The PDK used here is ASAP7 with modified .lib files: the timing, capacitance and power values were changed, while the .lef, .gds and wire RC files are unchanged. All results below are for the modified .lib, and differ from what the original PDK gives.

===== config.mk =====
export PLATFORM = asap7
export DESIGN_NAME = idma_backend_req_rr_scheduler
export DESIGN_NICKNAME = d
export VERILOG_FILES = /design/src/rtl/idma_backend_req_rr_scheduler_pkg.sv /design/src/rtl/idma_backend_req_rr_scheduler_tag_fifo.sv /design/src/rtl/idma_backend_req_rr_scheduler.sv
export SDC_FILE = /design/constraint.sdc
export NUM_CORES = 1
export LEC_CHECK = 0
export BUFFER_PORTS_ARGS = -buffer_cell BUFx3_ASAP7_75t_R
export CAP_MARGIN = 25
export CORE_AREA = 1 1 19.9 20.1
export CORNER = TC
export DETAILED_ROUTE_END_ITERATION = 8
export DIE_AREA = 0 0 20.9 21.1
export PLACE_DENSITY_LB_ADDON = 0.2
export SLEW_MARGIN = 40
export SYNTH_ARGS = -nofsm -noshare
export SYNTH_HDL_FRONTEND = slang
export SYNTH_SLANG_ARGS = --single-unit
export TC_NLDM_LIB_FILES = /design/modified/asap7sc7p5t_AO_RVT_TT_nldm_211120.lib /design/modified/asap7sc7p5t_INVBUF_RVT_TT_nldm_220122.lib /design/modified/asap7sc7p5t_OA_RVT_TT_nldm_211120.lib /design/modified/asap7sc7p5t_SIMPLE_RVT_TT_nldm_211120.lib /design/modified/asap7sc7p5t_SEQ_RVT_TT_nldm_220123.lib

===== constraint.sdc =====
# times in ps, capacitances in fF
create_clock -name clk_i -period 481 [get_ports clk_i]
set_input_delay 24.05 -clock clk_i [delete_from_list [all_inputs] [get_ports clk_i]]
set_output_delay 24.05 -clock clk_i [all_outputs]
set_load 3 [all_outputs]

===== src/rtl/idma_backend_req_rr_scheduler_pkg.sv =====
// Shared types for the iDMA backend request scheduler: default 1D request/response
// payloads and a small index-wrap helper for the round-robin search.
package idma_backend_req_rr_scheduler_pkg;

  localparam int unsigned AddrWidth = 32;
  localparam int unsigned LenWidth  = 32;
  localparam int unsigned OptWidth  = 8;
  localparam int unsigned PldWidth  = 32;

  typedef struct packed {
    logic [LenWidth-1:0]  length;
    logic [AddrWidth-1:0] src_addr;
    logic [AddrWidth-1:0] dst_addr;
    logic [OptWidth-1:0]  opt;
  } idma_req_t;

  typedef struct packed {
    logic                last;
    logic                error;
    logic [PldWidth-1:0] pld;
  } idma_rsp_t;

  // Inputs are always below 2*n, so a single conditional subtract wraps them.
  function automatic int unsigned rr_wrap(input int unsigned idx, input int unsigned n);
    return (idx >= n) ? idx - n : idx;
  endfunction

endpackage


===== src/rtl/idma_backend_req_rr_scheduler_tag_fifo.sv =====
// In-order owner tag FIFO (registered output, no fall-through).
// Push is ignored when full and pop when empty.
module idma_backend_req_rr_scheduler_tag_fifo #(
  parameter int unsigned Depth = 8,
  parameter int unsigned Width = 2
) (
  input  logic             clk_i,
  input  logic             rst_ni,
  input  logic             push_i,
  input  logic [Width-1:0] data_i,
  input  logic             pop_i,
  output logic [Width-1:0] data_o,
  output logic             full_o,
  output logic             empty_o
);

  localparam int unsigned PtrWidth = (Depth > 1) ? $clog2(Depth) : 1;
  localparam int unsigned CntWidth = $clog2(Depth + 1);

  typedef logic [PtrWidth-1:0] ptr_t;

  logic [Width-1:0]    mem_q [Depth];
  ptr_t                wr_ptr_q, wr_ptr_d;
  ptr_t                rd_ptr_q, rd_ptr_d;
  logic [CntWidth-1:0] cnt_q, cnt_d;
  logic                do_push, do_pop;

  function automatic ptr_t ptr_inc(input ptr_t p);
    return (p == ptr_t'(Depth - 1)) ? '0 : p + ptr_t'(1);
  endfunction

  assign full_o  = (cnt_q == CntWidth'(Depth));
  assign empty_o = (cnt_q == '0);
  assign do_push = push_i && !full_o;
  assign do_pop  = pop_i && !empty_o;
  assign data_o  = mem_q[rd_ptr_q];

  always_comb begin
    wr_ptr_d = wr_ptr_q;
    rd_ptr_d = rd_ptr_q;
    cnt_d    = cnt_q;
    if (do_push) wr_ptr_d = ptr_inc(wr_ptr_q);
    if (do_pop)  rd_ptr_d = ptr_inc(rd_ptr_q);
    case ({do_push, do_pop})
      2'b10:   cnt_d = cnt_q + CntWidth'(1);
      2'b01:   cnt_d = cnt_q - CntWidth'(1);
      default: cnt_d = cnt_q;
    endcase
  end

  always_ff @(posedge clk_i or negedge rst_ni) begin
    if (!rst_ni) begin
      wr_ptr_q <= '0;
      rd_ptr_q <= '0;
      cnt_q    <= '0;
    end else begin
      wr_ptr_q <= wr_ptr_d;
      rd_ptr_q <= rd_ptr_d;
      cnt_q    <= cnt_d;
    end
  end

  // Storage needs no reset: entries are only read after being written.
  always_ff @(posedge clk_i) begin
    if (do_push) mem_q[wr_ptr_q] <= data_i;
  end

endmodule


===== src/rtl/idma_backend_req_rr_scheduler.sv =====
// Shares one iDMA 1D backend between NumReq frontends: round-robin request grant with
// a lock while the backend stalls, and in-order response routing via an owner tag FIFO.
module idma_backend_req_rr_scheduler
  import idma_backend_req_rr_scheduler_pkg::*;
#(
  parameter int unsigned NumReq      = 4,
  parameter int unsigned NumInflight = 8,
  parameter type         req_t       = idma_req_t,
  parameter type         rsp_t       = idma_rsp_t,
  localparam int unsigned IdxWidth   = (NumReq > 1) ? $clog2(NumReq) : 1
) (
  input  logic              clk_i,
  input  logic              rst_ni,
  input  logic [NumReq-1:0] req_valid_i,
  output logic [NumReq-1:0] req_ready_o,
  input  req_t [NumReq-1:0] req_i,
  output logic [NumReq-1:0] rsp_valid_o,
  input  logic [NumReq-1:0] rsp_ready_i,
  output rsp_t              rsp_o,
  output logic              be_req_valid_o,
  input  logic              be_req_ready_i,
  output req_t              be_req_o,
  input  logic              be_rsp_valid_i,
  output logic              be_rsp_ready_o,
  input  rsp_t              be_rsp_i,
  output logic              busy_o
);

  typedef logic [IdxWidth-1:0] idx_t;

  idx_t        ptr_q, ptr_d;
  idx_t        sel_q, sel_d;
  logic        lock_q, lock_d;
  idx_t        sel, cand_idx, head;
  logic        cand_found, offer;
  logic        fifo_full, fifo_empty;
  logic        req_hs, rsp_hs;
  int unsigned idx;

  // Grant side: fifo_full is registered, so responses never reach the grant path.
  always_comb begin
    cand_found = 1'b0;
    cand_idx   = ptr_q;
    idx        = 0;
    for (int unsigned k = 0; k < NumReq; k++) begin
      idx = rr_wrap(32'(ptr_q) + k, NumReq);
      if (!cand_found && req_valid_i[idx_t'(idx)]) begin
        cand_found = 1'b1;
        cand_idx   = idx_t'(idx);
      end
    end

    offer          = lock_q ? req_valid_i[sel_q] : cand_found;
    sel            = lock_q ? sel_q : cand_idx;
    be_req_valid_o = rst_ni && offer && !fifo_full;
    be_req_o       = req_i[sel];
    req_hs         = be_req_valid_o && be_req_ready_i;

    req_ready_o = '0;
    if (req_hs) req_ready_o[sel] = 1'b1;

    lock_d = be_req_valid_o && !be_req_ready_i;
    sel_d  = lock_d ? sel : sel_q;
    ptr_d  = req_hs ? idx_t'(rr_wrap(32'(sel) + 1, NumReq)) : ptr_q;
  end

  always_comb begin
    rsp_valid_o    = '0;
    be_rsp_ready_o = 1'b0;
    if (rst_ni && !fifo_empty) begin
      rsp_valid_o[head] = be_rsp_valid_i;
      be_rsp_ready_o    = rsp_ready_i[head];
    end
    rsp_hs = be_rsp_valid_i && be_rsp_ready_o;
  end

  assign rsp_o  = be_rsp_i;
  assign busy_o = !fifo_empty || be_req_valid_o;

  always_ff @(posedge clk_i or negedge rst_ni) begin
    if (!rst_ni) begin
      ptr_q  <= '0;
      sel_q  <= '0;
      lock_q <= 1'b0;
    end else begin
      ptr_q  <= ptr_d;
      sel_q  <= sel_d;
      lock_q <= lock_d;
    end
  end

  idma_backend_req_rr_scheduler_tag_fifo #(
    .Depth (NumInflight),
    .Width (IdxWidth)
  ) i_tag_fifo (
    .clk_i   (clk_i),
    .rst_ni  (rst_ni),
    .push_i  (req_hs),
    .data_i  (sel),
    .pop_i   (rsp_hs),
    .data_o  (head),
    .full_o  (fifo_full),
    .empty_o (fifo_empty)
  );

`ifndef SYNTHESIS
  a_lock_valid_held: assert property (@(posedge clk_i) disable iff (!rst_ni)
    lock_q |-> req_valid_i[sel_q]);
  a_rsp_without_req: assert property (@(posedge clk_i) disable iff (!rst_ni)
    be_rsp_valid_i |-> !fifo_empty);
`endif

endmodule


===== asap7_excerpts/config.mk =====
# Excerpt of asap7/config.mk
# The design's config.mk overrides what is set with ?=.
export DONT_USE_CELLS          = *x1p*_ASAP7* *xp*_ASAP7*
export DONT_USE_CELLS          += SDF* ICG*
export IO_PLACER_H             ?= M4
export IO_PLACER_V             ?= M5
export MIN_ROUTING_LAYER       ?= M2
export MIN_CLK_ROUTING_LAYER   ?= M4
export MAX_ROUTING_LAYER       ?= M7

===== asap7_excerpts/tech.lef =====
# Excerpt of asap7/lef/asap7_tech_1x_201209.lef
LAYER M1
  TYPE ROUTING ;
  DIRECTION VERTICAL ;
  PITCH 0.036 ;
  WIDTH 0.018 ;
END M1
LAYER M2
  TYPE ROUTING ;
  DIRECTION HORIZONTAL ;
  WIDTH 0.018 ;
  PITCH 0.045 0.036 ;
END M2
LAYER M3
  TYPE ROUTING ;
  DIRECTION VERTICAL ;
  PITCH 0.036 ;
  WIDTH 0.018 ;
END M3
LAYER M4
  TYPE ROUTING ;
  DIRECTION HORIZONTAL ;
  PITCH 0.048 ;
  WIDTH 0.024 ;
END M4
LAYER M5
  TYPE ROUTING ;
  DIRECTION VERTICAL ;
  PITCH 0.048 ;
  WIDTH 0.024 ;
END M5
LAYER M6
  TYPE ROUTING ;
  DIRECTION HORIZONTAL ;
  PITCH 0.064 ;
  WIDTH 0.032 ;
END M6
LAYER M7
  TYPE ROUTING ;
  DIRECTION VERTICAL ;
  PITCH 0.064 ;
  WIDTH 0.032 ;
  TYPE ROUTING ;
  DIRECTION VERTICAL ;
END M7
# Excerpt of asap7/lef/asap7sc7p5t_28_R_1x_220121a.lef
SITE asap7sc7p5t
  CLASS CORE ;
  SIZE 0.054 BY 0.270 ;
END asap7sc7p5t

===== asap7_excerpts/setRC.tcl =====
# Excerpt of asap7/setRC.tcl
# kohm/um and fF/um, for estimates until the routed wires are extracted.
set_layer_rc -layer M2 -resistance 4.62311E-02 -capacitance 1.84542E-01
set_layer_rc -layer M3 -resistance 3.63251E-02 -capacitance 1.53955E-01
set_layer_rc -layer M4 -resistance 2.03083E-02 -capacitance 1.89434E-01
set_layer_rc -layer M5 -resistance 1.93005E-02 -capacitance 1.71593E-01
set_layer_rc -layer M6 -resistance 1.18619E-02 -capacitance 1.76146E-01
set_layer_rc -layer M7 -resistance 1.25311E-02 -capacitance 1.47030E-01
set_wire_rc -signal -resistance 3.23151E-02 -capacitance 1.73323E-01
set_wire_rc -clock -resistance 5.13971E-02 -capacitance 1.44549E-01

===== asap7_excerpts/modified/cells.lib =====
/* modified .lib (not the original values) */
/* An excerpt, not the whole library; the values are the modified ones that the flow read. It holds,
   for a selection of cell families, the type with the most instances after synthesis of run 1. Some
   cells of the worst setup path after synthesis of run 1 are included. Delay tables are given for
   some arcs of that path, cut to the rows and columns near its slews and loads. Of an arc's
   conditions, only those that set its delay on the path are kept. Further tables are examples, with
   their first few index points only. All files have the units and conditions of the first.
   Everything else is left out. */
/* /design/modified/asap7sc7p5t_AO_RVT_TT_nldm_211120.lib (modified) */
library (asap7sc7p5t_AO_RVT_TT_nldm_211120) {
  delay_model : table_lookup;
  capacitive_load_unit (1,ff);
  leakage_power_unit : "1pW";
  time_unit : "1ps";
  voltage_unit : "1V";
  input_threshold_pct_fall : 50;
  input_threshold_pct_rise : 50;
  nom_voltage : 0.7;
  output_threshold_pct_fall : 50;
  output_threshold_pct_rise : 50;
  slew_lower_threshold_pct_fall : 10;
  slew_lower_threshold_pct_rise : 10;
  slew_upper_threshold_pct_fall : 90;
  slew_upper_threshold_pct_rise : 90;
  lu_table_template (delay_template_7x7_x1) {
    variable_1 : input_net_transition;
    variable_2 : total_output_net_capacitance;
  }
  power_lut_template (power_template_7x7_x1) {
    variable_1 : input_transition_time;
    variable_2 : total_output_net_capacitance;
  }
  cell (AO21x1_ASAP7_75t_R) {
    area : 0.08748;
    leakage_power () {
      value : 169.866;
    }
    pin (Y) {
      direction : output;
      function : "(A1 * A2) + (B)";
      timing () {
        related_pin : "A2";
        timing_sense : positive_unate;
        timing_type : combinational;
        cell_rise (delay_template_7x7_x1) {
          index_1 ("20, 40, 80");
          index_2 ("0.72, 1.44");
          values ( \
            "23.3454, 26.9563", \
            "27.7575, 31.4636", \
            "33.8665, 37.6263" \
          );
        }
      }
      internal_power () {
        related_pin : "B";
        when : "(!A1 * !A2)";
        rise_power (power_template_7x7_x1) {
          index_1 ("5, 10, 20");
          index_2 ("0.72, 1.44");
          values ( \
            "0.104104, 0.10828", \
            "0.0998194, 0.103759", \
            "0.0956211, 0.0989415" \
          );
        }
      }
    }
    pin (A1) {
      direction : input;
      capacitance : 0.644989;
    }
    pin (A2) {
      direction : input;
      capacitance : 0.661223;
    }
    pin (B) {
      direction : input;
      capacitance : 0.662055;
    }
  }
}
/* /design/modified/asap7sc7p5t_INVBUF_RVT_TT_nldm_220122.lib (modified) */
library (asap7sc7p5t_INVBUF_RVT_TT_nldm_211120) {
  lu_table_template (delay_template_7x7_x1) {
    variable_1 : input_net_transition;
    variable_2 : total_output_net_capacitance;
  }
  power_lut_template (power_template_7x7_x1) {
    variable_1 : input_transition_time;
    variable_2 : total_output_net_capacitance;
  }
  cell (BUFx2_ASAP7_75t_R) {
    area : 0.0729;
    leakage_power () {
      value : 147.34;
    }
    pin (Y) {
      direction : output;
      function : "A";
      internal_power () {
        related_pin : "A";
        rise_power (power_template_7x7_x1) {
          index_1 ("5, 10");
          index_2 ("1.44, 2.88, 5.76");
          values ( \
            "0.139034, 0.145683, 0.151687", \
            "0.136118, 0.142215, 0.149014" \
          );
        }
      }
    }
    pin (A) {
      direction : input;
      capacitance : 0.68922;
    }
  }
  cell (BUFx3_ASAP7_75t_R) {
    area : 0.08748;
    pin (Y) {
      direction : output;
      function : "A";
      timing () {
        related_pin : "A";
        timing_sense : positive_unate;
        timing_type : combinational;
        cell_fall (delay_template_7x7_x1) {
          index_1 ("10, 20, 40");
          index_2 ("5.76, 11.52");
          values ( \
            "28.7018, 36.5755", \
            "33.0079, 40.6818", \
            "40.6131, 48.5161" \
          );
        }
      }
    }
    pin (A) {
      direction : input;
      capacitance : 0.812171;
    }
  }
  cell (INVx1_ASAP7_75t_R) {
    area : 0.04374;
    leakage_power () {
      value : 62.4137;
    }
    pin (Y) {
      direction : output;
      function : "!A";
      timing () {
        related_pin : "A";
        timing_sense : negative_unate;
        timing_type : combinational;
        cell_rise (delay_template_7x7_x1) {
          index_1 ("10, 20, 40");
          index_2 ("1.44, 2.88");
          values ( \
            "9.0604, 13.5041", \
            "11.9095, 16.5084", \
            "16.1449, 22.0242" \
          );
        }
      }
    }
    pin (A) {
      direction : input;
      capacitance : 0.619928;
    }
  }
}
/* /design/modified/asap7sc7p5t_OA_RVT_TT_nldm_211120.lib (modified) */
library (asap7sc7p5t_OA_RVT_TT_nldm_211120) {
  lu_table_template (delay_template_7x7_x1) {
    variable_1 : input_net_transition;
    variable_2 : total_output_net_capacitance;
  }
  cell (OA211x2_ASAP7_75t_R) {
    area : 0.11664;
    pin (Y) {
      direction : output;
      function : "(A1 * B * C) + (A2 * B * C)";
      timing () {
        related_pin : "A2";
        timing_sense : positive_unate;
        timing_type : combinational;
        cell_fall (delay_template_7x7_x1) {
          index_1 ("10, 20, 40");
          index_2 ("1.44, 2.88");
          values ( \
            "35.518, 39.7932", \
            "38.657, 42.9275", \
            "45.8503, 50.0679" \
          );
        }
      }
    }
    pin (A1) {
      direction : input;
      capacitance : 0.566187;
    }
    pin (A2) {
      direction : input;
      capacitance : 0.599613;
    }
    pin (B) {
      direction : input;
      capacitance : 0.456822;
    }
    pin (C) {
      direction : input;
      capacitance : 0.469167;
    }
  }
  cell (OA21x2_ASAP7_75t_R) {
    area : 0.10206;
    leakage_power () {
      value : 291.628;
    }
    pin (Y) {
      direction : output;
      function : "(A1 * B) + (A2 * B)";
    }
    pin (A1) {
      direction : input;
      capacitance : 0.643433;
    }
    pin (A2) {
      direction : input;
      capacitance : 0.678474;
    }
    pin (B) {
      direction : input;
      capacitance : 0.664279;
    }
  }
}
/* /design/modified/asap7sc7p5t_SIMPLE_RVT_TT_nldm_211120.lib (modified) */
library (asap7sc7p5t_SIMPLE_RVT_TT_nldm_211120) {
  lu_table_template (delay_template_7x7_x1) {
    variable_1 : input_net_transition;
    variable_2 : total_output_net_capacitance;
  }
  power_lut_template (power_template_7x7_x1) {
    variable_1 : input_transition_time;
    variable_2 : total_output_net_capacitance;
  }
  cell (AND2x2_ASAP7_75t_R) {
    area : 0.08748;
    leakage_power () {
      value : 182.739;
    }
    pin (Y) {
      direction : output;
      function : "(A * B)";
      internal_power () {
        related_pin : "B";
        rise_power (power_template_7x7_x1) {
          index_1 ("5, 10");
          index_2 ("1.44, 2.88, 5.76");
          values ( \
            "0.155836, 0.162891, 0.170115", \
            "0.152826, 0.159804, 0.167194" \
          );
        }
      }
    }
    pin (A) {
      direction : input;
      capacitance : 0.66699;
    }
    pin (B) {
      direction : input;
      capacitance : 0.726324;
    }
  }
  cell (AND4x2_ASAP7_75t_R) {
    area : 0.11664;
    pin (Y) {
      direction : output;
      function : "(A * B * C * D)";
      timing () {
        related_pin : "C";
        timing_sense : positive_unate;
        timing_type : combinational;
        cell_rise (delay_template_7x7_x1) {
          index_1 ("5, 10, 20, 40");
          index_2 ("2.88, 5.76, 11.52");
          values ( \
            "52.5546, 62.6133, 79.6923", \
            "53.9538, 64.0107, 81.0881", \
            "56.3647, 66.4452, 83.5063", \
            "60.9609, 70.961, 88.054" \
          );
        }
      }
    }
    pin (A) {
      direction : input;
      capacitance : 0.819861;
    }
    pin (B) {
      direction : input;
      capacitance : 0.760594;
    }
    pin (C) {
      direction : input;
      capacitance : 0.757183;
    }
    pin (D) {
      direction : input;
      capacitance : 0.780826;
    }
  }
  cell (FAx1_ASAP7_75t_R) {
    area : 0.20412;
    leakage_power () {
      value : 210.067;
    }
    pin (CON) {
      direction : output;
      function : "(!A * !B) + (!A * !CI) + (!B * !CI)";
      timing () {
        related_pin : "A";
        timing_sense : negative_unate;
        timing_type : combinational;
        when : "(!B * CI)";
        cell_fall (delay_template_7x7_x1) {
          index_1 ("20, 40");
          index_2 ("1.44, 2.88");
          values ( \
            "21.092, 28.8215", \
            "25.2998, 33.302" \
          );
        }
      }
    }
    pin (SN) {
      direction : output;
      function : "(A * B * !CI) + (A * !B * CI) + (!A * B * CI) + (!A * !B * !CI)";
    }
    pin (A) {
      direction : input;
      capacitance : 2.00966;
    }
    pin (B) {
      direction : input;
      capacitance : 2.19638;
    }
    pin (CI) {
      direction : input;
      capacitance : 1.64391;
    }
  }
  cell (NAND2x1_ASAP7_75t_R) {
    area : 0.08748;
    leakage_power () {
      value : 150.539;
    }
    pin (Y) {
      direction : output;
      function : "(!A) + (!B)";
      timing () {
        related_pin : "A";
        timing_sense : negative_unate;
        timing_type : combinational;
        cell_rise (delay_template_7x7_x1) {
          index_1 ("5, 10, 20");
          index_2 ("0.72, 1.44, 2.88");
          values ( \
            "10.5846, 13.6081, 19.5053", \
            "12.3343, 15.4571, 21.3345", \
            "16.0657, 19.1296, 25.0799" \
          );
        }
      }
    }
    pin (A) {
      direction : input;
      capacitance : 0.92087;
    }
    pin (B) {
      direction : input;
      capacitance : 0.921008;
    }
  }
  cell (NOR2x1_ASAP7_75t_R) {
    area : 0.08748;
    leakage_power () {
      value : 146.892;
    }
    pin (Y) {
      direction : output;
      function : "(!A * !B)";
      timing () {
        related_pin : "A";
        timing_sense : negative_unate;
        timing_type : combinational;
        cell_rise (delay_template_7x7_x1) {
          index_1 ("5, 10, 20");
          index_2 ("0.72, 1.44, 2.88");
          values ( \
            "7.59685, 9.89336, 14.4175", \
            "8.8276, 11.1422, 15.6899", \
            "10.7817, 13.3573, 17.9294" \
          );
        }
      }
    }
    pin (A) {
      direction : input;
      capacitance : 1.34182;
    }
    pin (B) {
      direction : input;
      capacitance : 1.36302;
    }
  }
  cell (OR3x1_ASAP7_75t_R) {
    area : 0.08748;
    leakage_power () {
      value : 119.532;
    }
    pin (Y) {
      direction : output;
      function : "(A) + (B) + (C)";
      timing () {
        related_pin : "A";
        timing_sense : positive_unate;
        timing_type : combinational;
        cell_fall (delay_template_7x7_x1) {
          index_1 ("20, 40");
          index_2 ("0.72, 1.44, 2.88");
          values ( \
            "39.4423, 44.2131, 52.0784", \
            "46.7204, 51.5989, 59.5493" \
          );
        }
      }
    }
    pin (A) {
      direction : input;
      capacitance : 0.609254;
    }
    pin (B) {
      direction : input;
      capacitance : 0.569654;
    }
    pin (C) {
      direction : input;
      capacitance : 0.569948;
    }
  }
  cell (TIEHIx1_ASAP7_75t_R) {
    area : 0.04374;
    leakage_power () {
      value : 1.17496;
    }
    pin (H) {
      direction : output;
      function : "1";
    }
  }
  cell (XNOR2x2_ASAP7_75t_R) {
    area : 0.16038;
    leakage_power () {
      value : 257.825;
    }
    pin (Y) {
      direction : output;
      function : "(A * B) + (!A * !B)";
      timing () {
        related_pin : "B";
        timing_sense : negative_unate;
        timing_type : combinational;
        when : "!A";
        cell_fall (delay_template_7x7_x1) {
          index_1 ("10, 20, 40, 80");
          index_2 ("1.44, 2.88, 5.76");
          values ( \
            "27.066, 29.8175, 34.337", \
            "29.061, 31.8311, 36.3445", \
            "32.043, 34.8094, 39.3191", \
            "36.3212, 39.0676, 43.5636" \
          );
        }
      }
    }
    pin (A) {
      direction : input;
      capacitance : 1.19637;
    }
    pin (B) {
      direction : input;
      capacitance : 1.15663;
    }
  }
}
/* /design/modified/asap7sc7p5t_SEQ_RVT_TT_nldm_220123.lib (modified) */
library (asap7sc7p5t_SEQ_RVT_TT_nldm_220123) {
  lu_table_template (delay_template_7x7) {
    variable_1 : input_net_transition;
    variable_2 : total_output_net_capacitance;
  }
  cell (DFFASRHQNx1_ASAP7_75t_R) {
    area : 0.37908;
    pin (QN) {
      direction : output;
      function : "IQN";
      timing () {
        related_pin : "CLK";
        timing_sense : non_unate;
        timing_type : rising_edge;
        cell_fall (delay_template_7x7) {
          index_1 ("5, 10");
          index_2 ("2.88, 5.76");
          values ( \
            "49.7399, 59.6775", \
            "51.0196, 60.9571" \
          );
        }
      }
    }
    pin (CLK) {
      direction : input;
      capacitance : 0.611027;
    }
    pin (D) {
      direction : input;
      capacitance : 0.741416;
    }
    pin (RESETN) {
      direction : input;
      capacitance : 0.976523;
    }
    pin (SETN) {
      direction : input;
      capacitance : 1.42487;
    }
    ff (IQN,IQNN) {
      clear : "!SETN";
      clocked_on : "CLK";
      next_state : "!D";
      preset : "!RESETN";
    }
  }
  cell (DFFHQNx1_ASAP7_75t_R) {
    area : 0.2916;
    leakage_power () {
      value : 323.929;
    }
    pin (QN) {
      direction : output;
      function : "IQN";
    }
    pin (CLK) {
      direction : input;
      capacitance : 0.626652;
    }
    pin (D) {
      direction : input;
      capacitance : 0.737645;
    }
    ff (IQN,IQNN) {
      clocked_on : "CLK";
      next_state : "!D";
    }
  }
}

Results with the modified .lib:
[Use of the excerpt's cells after synthesis of run 1]
Cells by type
  AO21x1: count 333, area 29.131 sq um
  AND2x2: count 321, area 28.081 sq um
  BUFx2: count 82, area 5.978 sq um
  BUFx3: count 29, area 2.537 sq um
  INVx1: count 29, area 1.268 sq um
  NAND2x1: count 23, area 2.012 sq um
  DFFHQNx1: count 16, area 4.666 sq um
  DFFASRHQNx1: count 15, area 5.686 sq um
  OA21x2: count 15, area 1.531 sq um
  NOR2x1: count 13, area 1.137 sq um
  OA211x2: count 10, area 1.166 sq um
  OR3x1: count 8, area 0.700 sq um
  XNOR2x2: count 7, area 1.123 sq um
  FAx1: count 1, area 0.204 sq um
  AND4x2: count 1, area 0.117 sq um
  TIEHIx1: count 1, area 0.044 sq um
  other types (17): count 58, area 6.430 sq um
  total: count 962, area 91.810 sq um

[Cell delays on the worst setup path before layout of run 1]
OpenSTA, ideal clock, no wires.
Launch
  path type: register to register
  clock arrival at the launching flip-flop: 0.0 ps
Arc by arc
  DFFASRHQNx1: timing arc CLK to QN, edges rise to fall, slew at the input 0.0 ps, load 5.22 fF, cell delay 56.5 ps
  BUFx3: timing arc A to Y, edges fall to fall, slew at the input 39.2 ps, load 6.96 fF, cell delay 42.0 ps
  OA211x2: timing arc A2 to Y, edges fall to fall, slew at the input 24.5 ps, load 1.98 fF, cell delay 41.9 ps
  AOI21x1: timing arc B to Y, edges fall to rise, slew at the input 18.8 ps, load 2.15 fF, cell delay 22.4 ps
  AO21x1: timing arc A2 to Y, edges rise to rise, slew at the input 29.8 ps, load 1.42 fF, cell delay 29.0 ps
  AND4x2: timing arc C to Y, edges rise to rise, slew at the input 19.0 ps, load 4.09 fF, cell delay 60.4 ps
  OAI21x1: timing arc A2 to Y, edges rise to fall, slew at the input 38.2 ps, load 3.65 fF, cell delay 25.9 ps
  INVx1: timing arc A to Y, edges fall to rise, slew at the input 33.6 ps, load 2.01 fF, cell delay 16.9 ps
  FAx1: timing arc A to CON, edges rise to fall, slew at the input 20.2 ps, load 1.49 fF, cell delay 21.4 ps
  OR3x1: timing arc A to Y, edges fall to fall, slew at the input 30.0 ps, load 1.40 fF, cell delay 47.6 ps
  OAI22x1: timing arc A2 to Y, edges fall to rise, slew at the input 22.4 ps, load 1.16 fF, cell delay 18.6 ps
  XNOR2x2: timing arc B to Y, edges rise to fall, slew at the input 28.5 ps, load 0.74 fF, cell delay 29.0 ps
At the end point
  arrival: 411.5 ps
  data required time: 475.0 ps
  slack: 63.5 ps

Results with the modified .lib:
==> metrics, run 1 <==
Peak VDD IR=0.003733 V; Post-Place Cell Area=138.6 µm²; vias in the first global route=9864; Sw Share=between 40% and 50%; Placer Congestion=about 0.6; leakage power=186.5 nW; Iteration-0 DRC Markers=176; max-slew violation count=0; detailed placement HPWL=3.685 mm; CP Data Required Time=457 ps; die area=roughly 440 µm²; Syn Std Cell Area=91.81 µm²; max-cap viol count=0; synthesis-to-layout area growth=68.19%; worst slew margin relative to its limit=about 66%; diode count=0; Cell Rows=70; Starting Density=25.78%; CTS buffer count=5; sequential fraction of the synthesis area=a little under an eighth; slowest cell on the critical path=DFFASRHQNx1; die height=21.10 µm; failing checks=setup timing; DRT Pass-1 Iters=3; overall power=~0.0023 W; Async SR Flop Fraction=48.39%; RSZ-0062 raised after global routing=yes; Fill cells=1950; Power Dens Cells=approximately 15000 nW/µm²; Final nets=1947; setup violators final=a little under 100; kind of critical path=reg -> out; post-synthesis register bit count=31; CTS H-tree depth=2; Worst Setup SP=ptr_q[0]$_DFFE_PN0P_; chip width=20.90 µm; area of the multi-input gates=between 70 and 80 µm²; clock latency on the worst-skew pair=between 60 and 70 ps; GRT overflow=0; CP cell instances=BUFx3 > OR3x1 > AO32x1 > AOI21x1 > AOI21x1 > BUFx24 > BUFx6f > BUFx6f > AND2x2 > AO21x1 > BUFx3; Tightest Pin Transition=108.0 ps; Tot GR Track Use=11.73%; worst r2r src=i_tag_fifo.rd_ptr_q[0]$_DFFE_PN0P_; global-route wire length before repair=~6.3 mm; Core Box Area=around 360 µm²; Clock Path Buffers=2; Critical Path Source Type=flop; Syn Area/Cell=0.09544 µm²; largest net degree at the start of global routing=around 120; Seq pwr share=under 10%; Worst Clk Skew=4.472 ps; combinational fraction of design power=91.0%; Worst-path clk slew=just under 30 ps; max incr delay on CP=between 40 and 50 ps; minimum clock period=507.1 ps; drt wl/cell=2.919 µm; vias per cell=6.931; crit-path max FO=9; Tcrit/Tclk final=105.4%; # clock sinks=31; unique cell type count in the Yosys netlist=33; PnR worst setup slack=-26.14 ps; power share of the clock group=roughly 2.4%; hold slack=approximately 6.4 ps; post-route cell area=about 150 µm²; Final Util=43.35%; IO buf count=~540; Hold Violations, Final=0; Sequential Area=10.35 µm²; Int Power=0.001194 W; post-detailed-route count of antenna-violating nets=0; outcome=finished, violations left; Via Count=11260; Cells after Synth=962; # DRC=0; share of cells above drive strength 1=66.33%; Ys Warns=1; Fmax=1.972 GHz; clock root buffer=BUFx4; ys flop type=DFFHQNx1; Worst Path Arrival=483 ps; Hold WC Path Type=in -> async; Top Ports=611; endpoint type of the worst setup path=output pin; TritonCTS clock tree=built; P_sw=0.001135 W; routed wire length=4.744 mm
-- cell usage in the layout (no fill, tap or decap), drive strengths merged, types with 2 or more instances in the layout --
cell type	synthesis	final
AOI211	2	2
OR3	8	8
AOI21	11	11
AND4	6	6
OR4	3	3
INV	30	32
TIEHI	1	15
OA21	15	15
OAI21	5	5
OR2	2	2
AND2	321	321
AND3	18	18
DFFHQN	16	16
BUF	114	621
OAI22	2	2
OA211	10	10
NOR2	13	13
XNOR2	7	7
AO21	334	334
DFFASRHQN	15	15
NAND2	23	23
OR5	2	2
-- registers in the layout, summed over array words and instances, names as in the netlist --
name	count
sel_q	2
i_tag_fifo.mem_q	16
i_tag_fifo.wr_ptr_q	3
ptr_q	2
lock_q	1
i_tag_fifo.cnt_q	4
i_tag_fifo.rd_ptr_q	3
-- power by group through the flow --
| stage | clock network, W | logic [W] | registers [W] |
|---|---|---|---|
| floorplan | 0 | 0.00138 | 0.000140 |
| global placement | 0 | 0.00180 | 0.000158 |
| detailed placement | 0 | 0.00180 | 0.000158 |
| CTS | 0.0000554 | 0.00190 | 0.000154 |
| global route | 0.0000575 | 0.00220 | 0.000158 |
| finish | 0.0000548 | 0.00212 | 0.000154 |
-- Yosys cell counts (all sizes together), types with 2 or more instances --
library cell,count,area [µm²]
OA211,10,1.166
AND4,6,0.6269
OAI22,2,0.2916
AO21,334,29.23
AND2,321,28.08
OR4,3,0.3208
BUF,114,8.952
XNOR2,7,1.123
OR2,2,0.1750
DFFASRHQN,15,5.686
DFFHQN,16,4.666
OAI21,5,0.5832
INV,30,1.327
OR3,8,0.6998
NOR2,13,1.137
OA21,15,1.531
OR5,2,0.2333
AOI21,11,1.283
AND3,18,1.691
NAND2,23,2.012
AOI211,2,0.3499
-- worst paths after layout --
check	cells after the start	slack [ps]	end
min in group clk_i	4	15	sel_q[0]$_DFFE_PN0P_
max in group asynchronous	3	444	i_tag_fifo.cnt_q[3]$_DFFE_PN0P_
worst min-delay path	3	6	i_tag_fifo.cnt_q[1]$_DFFE_PN0P_
worst max-delay path	11	-26	be_req_o[42]
worst min register to register	1	45	i_tag_fifo.mem_q[7][0]$_DFFE_PP_
worst max register to register	11	32	i_tag_fifo.cnt_q[2]$_DFFE_PN0P_
-- worst max-delay path, delay by kind of cell (launching register included) --
kind / cells / cell delay (ps)
and+or+nand+nor: 2 / 70
buffers and inverters: 5 / 170
DFF: 1 / 50
AOI/OAI and AO/OA: 4 / 115
-- cells by family after synthesis --
group                      synth area share [%]
AOI/OAI and AO/OA                         37.94
buffers and inverters                     11.20
xor gates and xnor gates                  1.223
and+or+nand+nor                           38.10
DFF                                       11.28
other                                   0.04764
adders and majority gates                0.2223
-- repair_timing --
action	in CTS	in global routing
setup buffers	10	13
gates cloned	5	16
hold endpoints to repair	8	0
resized for setup	68	90
hold buffers	4	0
pin swaps	2	43
endpoints found under the setup margin	104	106
-- per-layer routing --
metal,up-vias,routed length [µm],global-route usage (%)
M7,-,0,0
M6,4,32,0.7739
M5,32,569,8.386
M4,446,820,8.405
M3,926,1840,19.06
M2,5637,1482,22.64
M1,4218,-,-
-- final cells by class --
type	count	share of cell area, %
tap	140	2.644
clock inverter	2	0.1039
inverter	30	0.8592
clock buffer	6	0.4060
sequential	31	6.704
tie	15	0.4249
timing repair buffer	615	39.75
multi-input combinational	786	49.11
-- stage by stage --
stage,setup slack [ps],cells,setup TNS (ps)
after floorplan,63.50,976,0
after global placement,41.87,1568,0
final,-26.14,1625,-1640
after CTS,-16.86,1595,-901.9
after detailed placement,37.76,1568,0
after global routing,-39.96,1625,-3142
Note: power is estimated with default switching activity, not from simulation.
==> run 2, diff against run 1 <==
clock period = 580 ps   (was 481 ps; I/O delays follow)
Results with the modified .lib:
==> run 2 against run 1 <==
  * The run now ends clean
  * Critical path depth did not move
  * Wire length fell by 6.7%
  * Sequential share of layout area rose by 0.71 points
  * Clock-buffer cell count did not move
  * Worst hold slack got worse by 2.3 ps
  * Clock power fell by 20%
  * Critical endpoint is now be_req_o[46]
==> metrics, run 2 (synthesis results as in run 1) <==
outcome=finished, final reports clean; CTS buffer count=5; post-detailed-route count of antenna-violating nets=0; minimum clock period=563.6 ps; Tcrit/Tclk final=between 90% and 100%; worst hold stages=3; Crit path top cell by count=AND2x2; clock root buffer=BUFx4; leading cell type in the layout, fill and taps excluded=BUFx3; Worst Path Arrival=535 ps; Core Box Area=between 300 and 400 µm²; slowest cell on the critical path=BUFx3; synthesis-to-layout area growth=52.12%; CP cell instances=AND2x2 > AO221x1 > OA211x2 > AOI21x1 > BUFx6f > BUFx3 > AND2x2 > AO21x1 > AND2x2 > AO21x1 > BUFx3; worst slew margin relative to its limit=40.68%; Hold Violations, Final=0; # DRC=0; max-slew violation count=0; Peak VDD IR=between 0.003 and 0.004 V; Power Dens Cells=11910 nW/µm²; crit-path max FO=24; largest net degree at the start of global routing=72; most frequent cells in the layout=555 x BUFx3, 331 x AO21x1, 321 x AND2x2; global-route wire length before repair=6.232 mm; Top Registers=i_tag_fifo.mem_q: 16 flops, i_tag_fifo.cnt_q: 4 flops; die area=441.0 µm²; RSZ-0062 raised after global routing=no; setup violators final=0; Worst Clk Skew=4.550 ps; Critical Path Source Type=flop; DRT Pass-1 Iters=3; Cell Rows=70; # clock sinks=31; PnR worst setup slack=16.39 ps; clock latency on the worst-skew pair=70 ps; leakage power=approximately 160 nW; WP depth=11; Via Count=10720; vias in the first global route=9898; Place WS=80.40 ps; Worst-path clk slew=26 ps; detailed placement HPWL=approximately 3.8 mm; Tightest Pin Transition=189.8 ps; max reg flops=16; chip width=20.90 µm; Clock Path Buffers=2; drt wl/cell=2.796 µm; CTS H-tree depth=2; Tot GR Track Use=11.51%; WL M2=1.357 mm; max incr delay on CP=64 ps; worst reg-to-reg path cell count=11; # Post-CTS Setup Buffers=0; Top Ports=611; Starting Density=25.78%; Final nets=approximately 1900; TritonCTS clock tree=built; endpoint type of the worst setup path=output pin; CP Data Required Time=551 ps; share of cells above drive strength 1=65.28%; GRT overflow=0; setup tns final=0 ps; DR WL M4=809 µm; diode count=0; Fmax=1.774 GHz; Iteration-0 DRC Markers=130; routed wire length=4.426 mm; kind of critical path=reg -> out; IO buf count=542; die height=around 21 µm; Placer Congestion=0.6147; Hold WC Path Type=in -> reg; Most flops, register=i_tag_fifo.mem_q; max-cap viol count=0; Crit path max-delay family=compound AO/OA/AOI/OAI gates; CP Buf/Inv Count=3; M3 routed WL=about 1.7 mm; vias per cell=6.770
-- run 2: metrics by stage --
step                instances  utilization (%)  area [µm²]  hold slack [ps]  total power (W)
detailed placement       1570            38.75       138.0            47.37         0.001616
finish                   1583            39.21       139.7            4.102         0.001664
floorplan                 976                -       92.42            13.34         0.001260
CTS                      1581            39.02       139.0            3.378         0.001662
global placement         1568            38.64       137.6            46.83         0.001613
global route             1583            39.21       139.7            2.818         0.001731
-- run 2: power breakdown --
part           internal, W  leakage [nW]  switching, W  total [W]
sequential       0.0000836          8.98     0.0000478   0.000131
clock            0.0000160         0.917     0.0000276  0.0000436
combinational     0.000718           150      0.000771    0.00149
-- run 2: path summary, 6_finish.rpt --
| kind | start | end | slack (ps) |
|---|---|---|---|
| max in group asynchronous | rst_ni | ptr_q[0]$_DFFE_PN0P_ | 520 |
| worst min register to register | i_tag_fifo.mem_q[7][0]$_DFFE_PP_ | i_tag_fifo.mem_q[7][0]$_DFFE_PP_ | 47 |
| worst max register to register | i_tag_fifo.rd_ptr_q[1]$_DFFE_PN0P_ | i_tag_fifo.cnt_q[2]$_DFFE_PN0P_ | 116 |
| min in group asynchronous | rst_ni | ptr_q[1]$_DFFE_PN0P_ | 30 |
| worst min-delay path | be_req_ready_i | lock_q$_DFF_PN0_ | 4 |
| worst max-delay path | ptr_q[0]$_DFFE_PN0P_ | be_req_o[46] | 16 |
-- run 2: worst register-to-register path: stages, from the launching register on --
cell	delay (ps)
DFFASRHQNx1	78
AND2x2	50
OA211x2	45
AOI21x1	25
AO21x1	29
AND4x2	63
OAI21x1	28
INVx1	22
FAx1	23
OR3x1	49
OAI22x1	19
XNOR2x2	24
-- run 2: final cells by class --
class | count | area (µm²)
fill | 1927 | 216.5
multi-input combinational | 786 | 71.17
timing repair buffer | 573 | 51.34
sequential | 31 | 10.35
tap | 140 | 4.082
inverter | 30 | 1.327
tie | 15 | 0.6561
clock buffer | 6 | 0.6269
clock inverter | 2 | 0.1166
-- run 2: repair_timing --
action                     4_1_cts  5_1_grt
hold endpoints to repair        17        0
hold buffers                     3        0
setup endpoints to repair        0       13
gates resized for setup          0        1
-- run 2: routing by layer --
layer  global-route usage, %  vias to the layer above  share of wire (%)
M7                         0                        -                  0
M6                    0.7739                        6               0.66
M5                     7.896                       30                 12
M4                     8.724                      443                 18
M3                     19.37                      868                 38
M2                     21.25                     5236                 31
M1                         -                     4134                  -
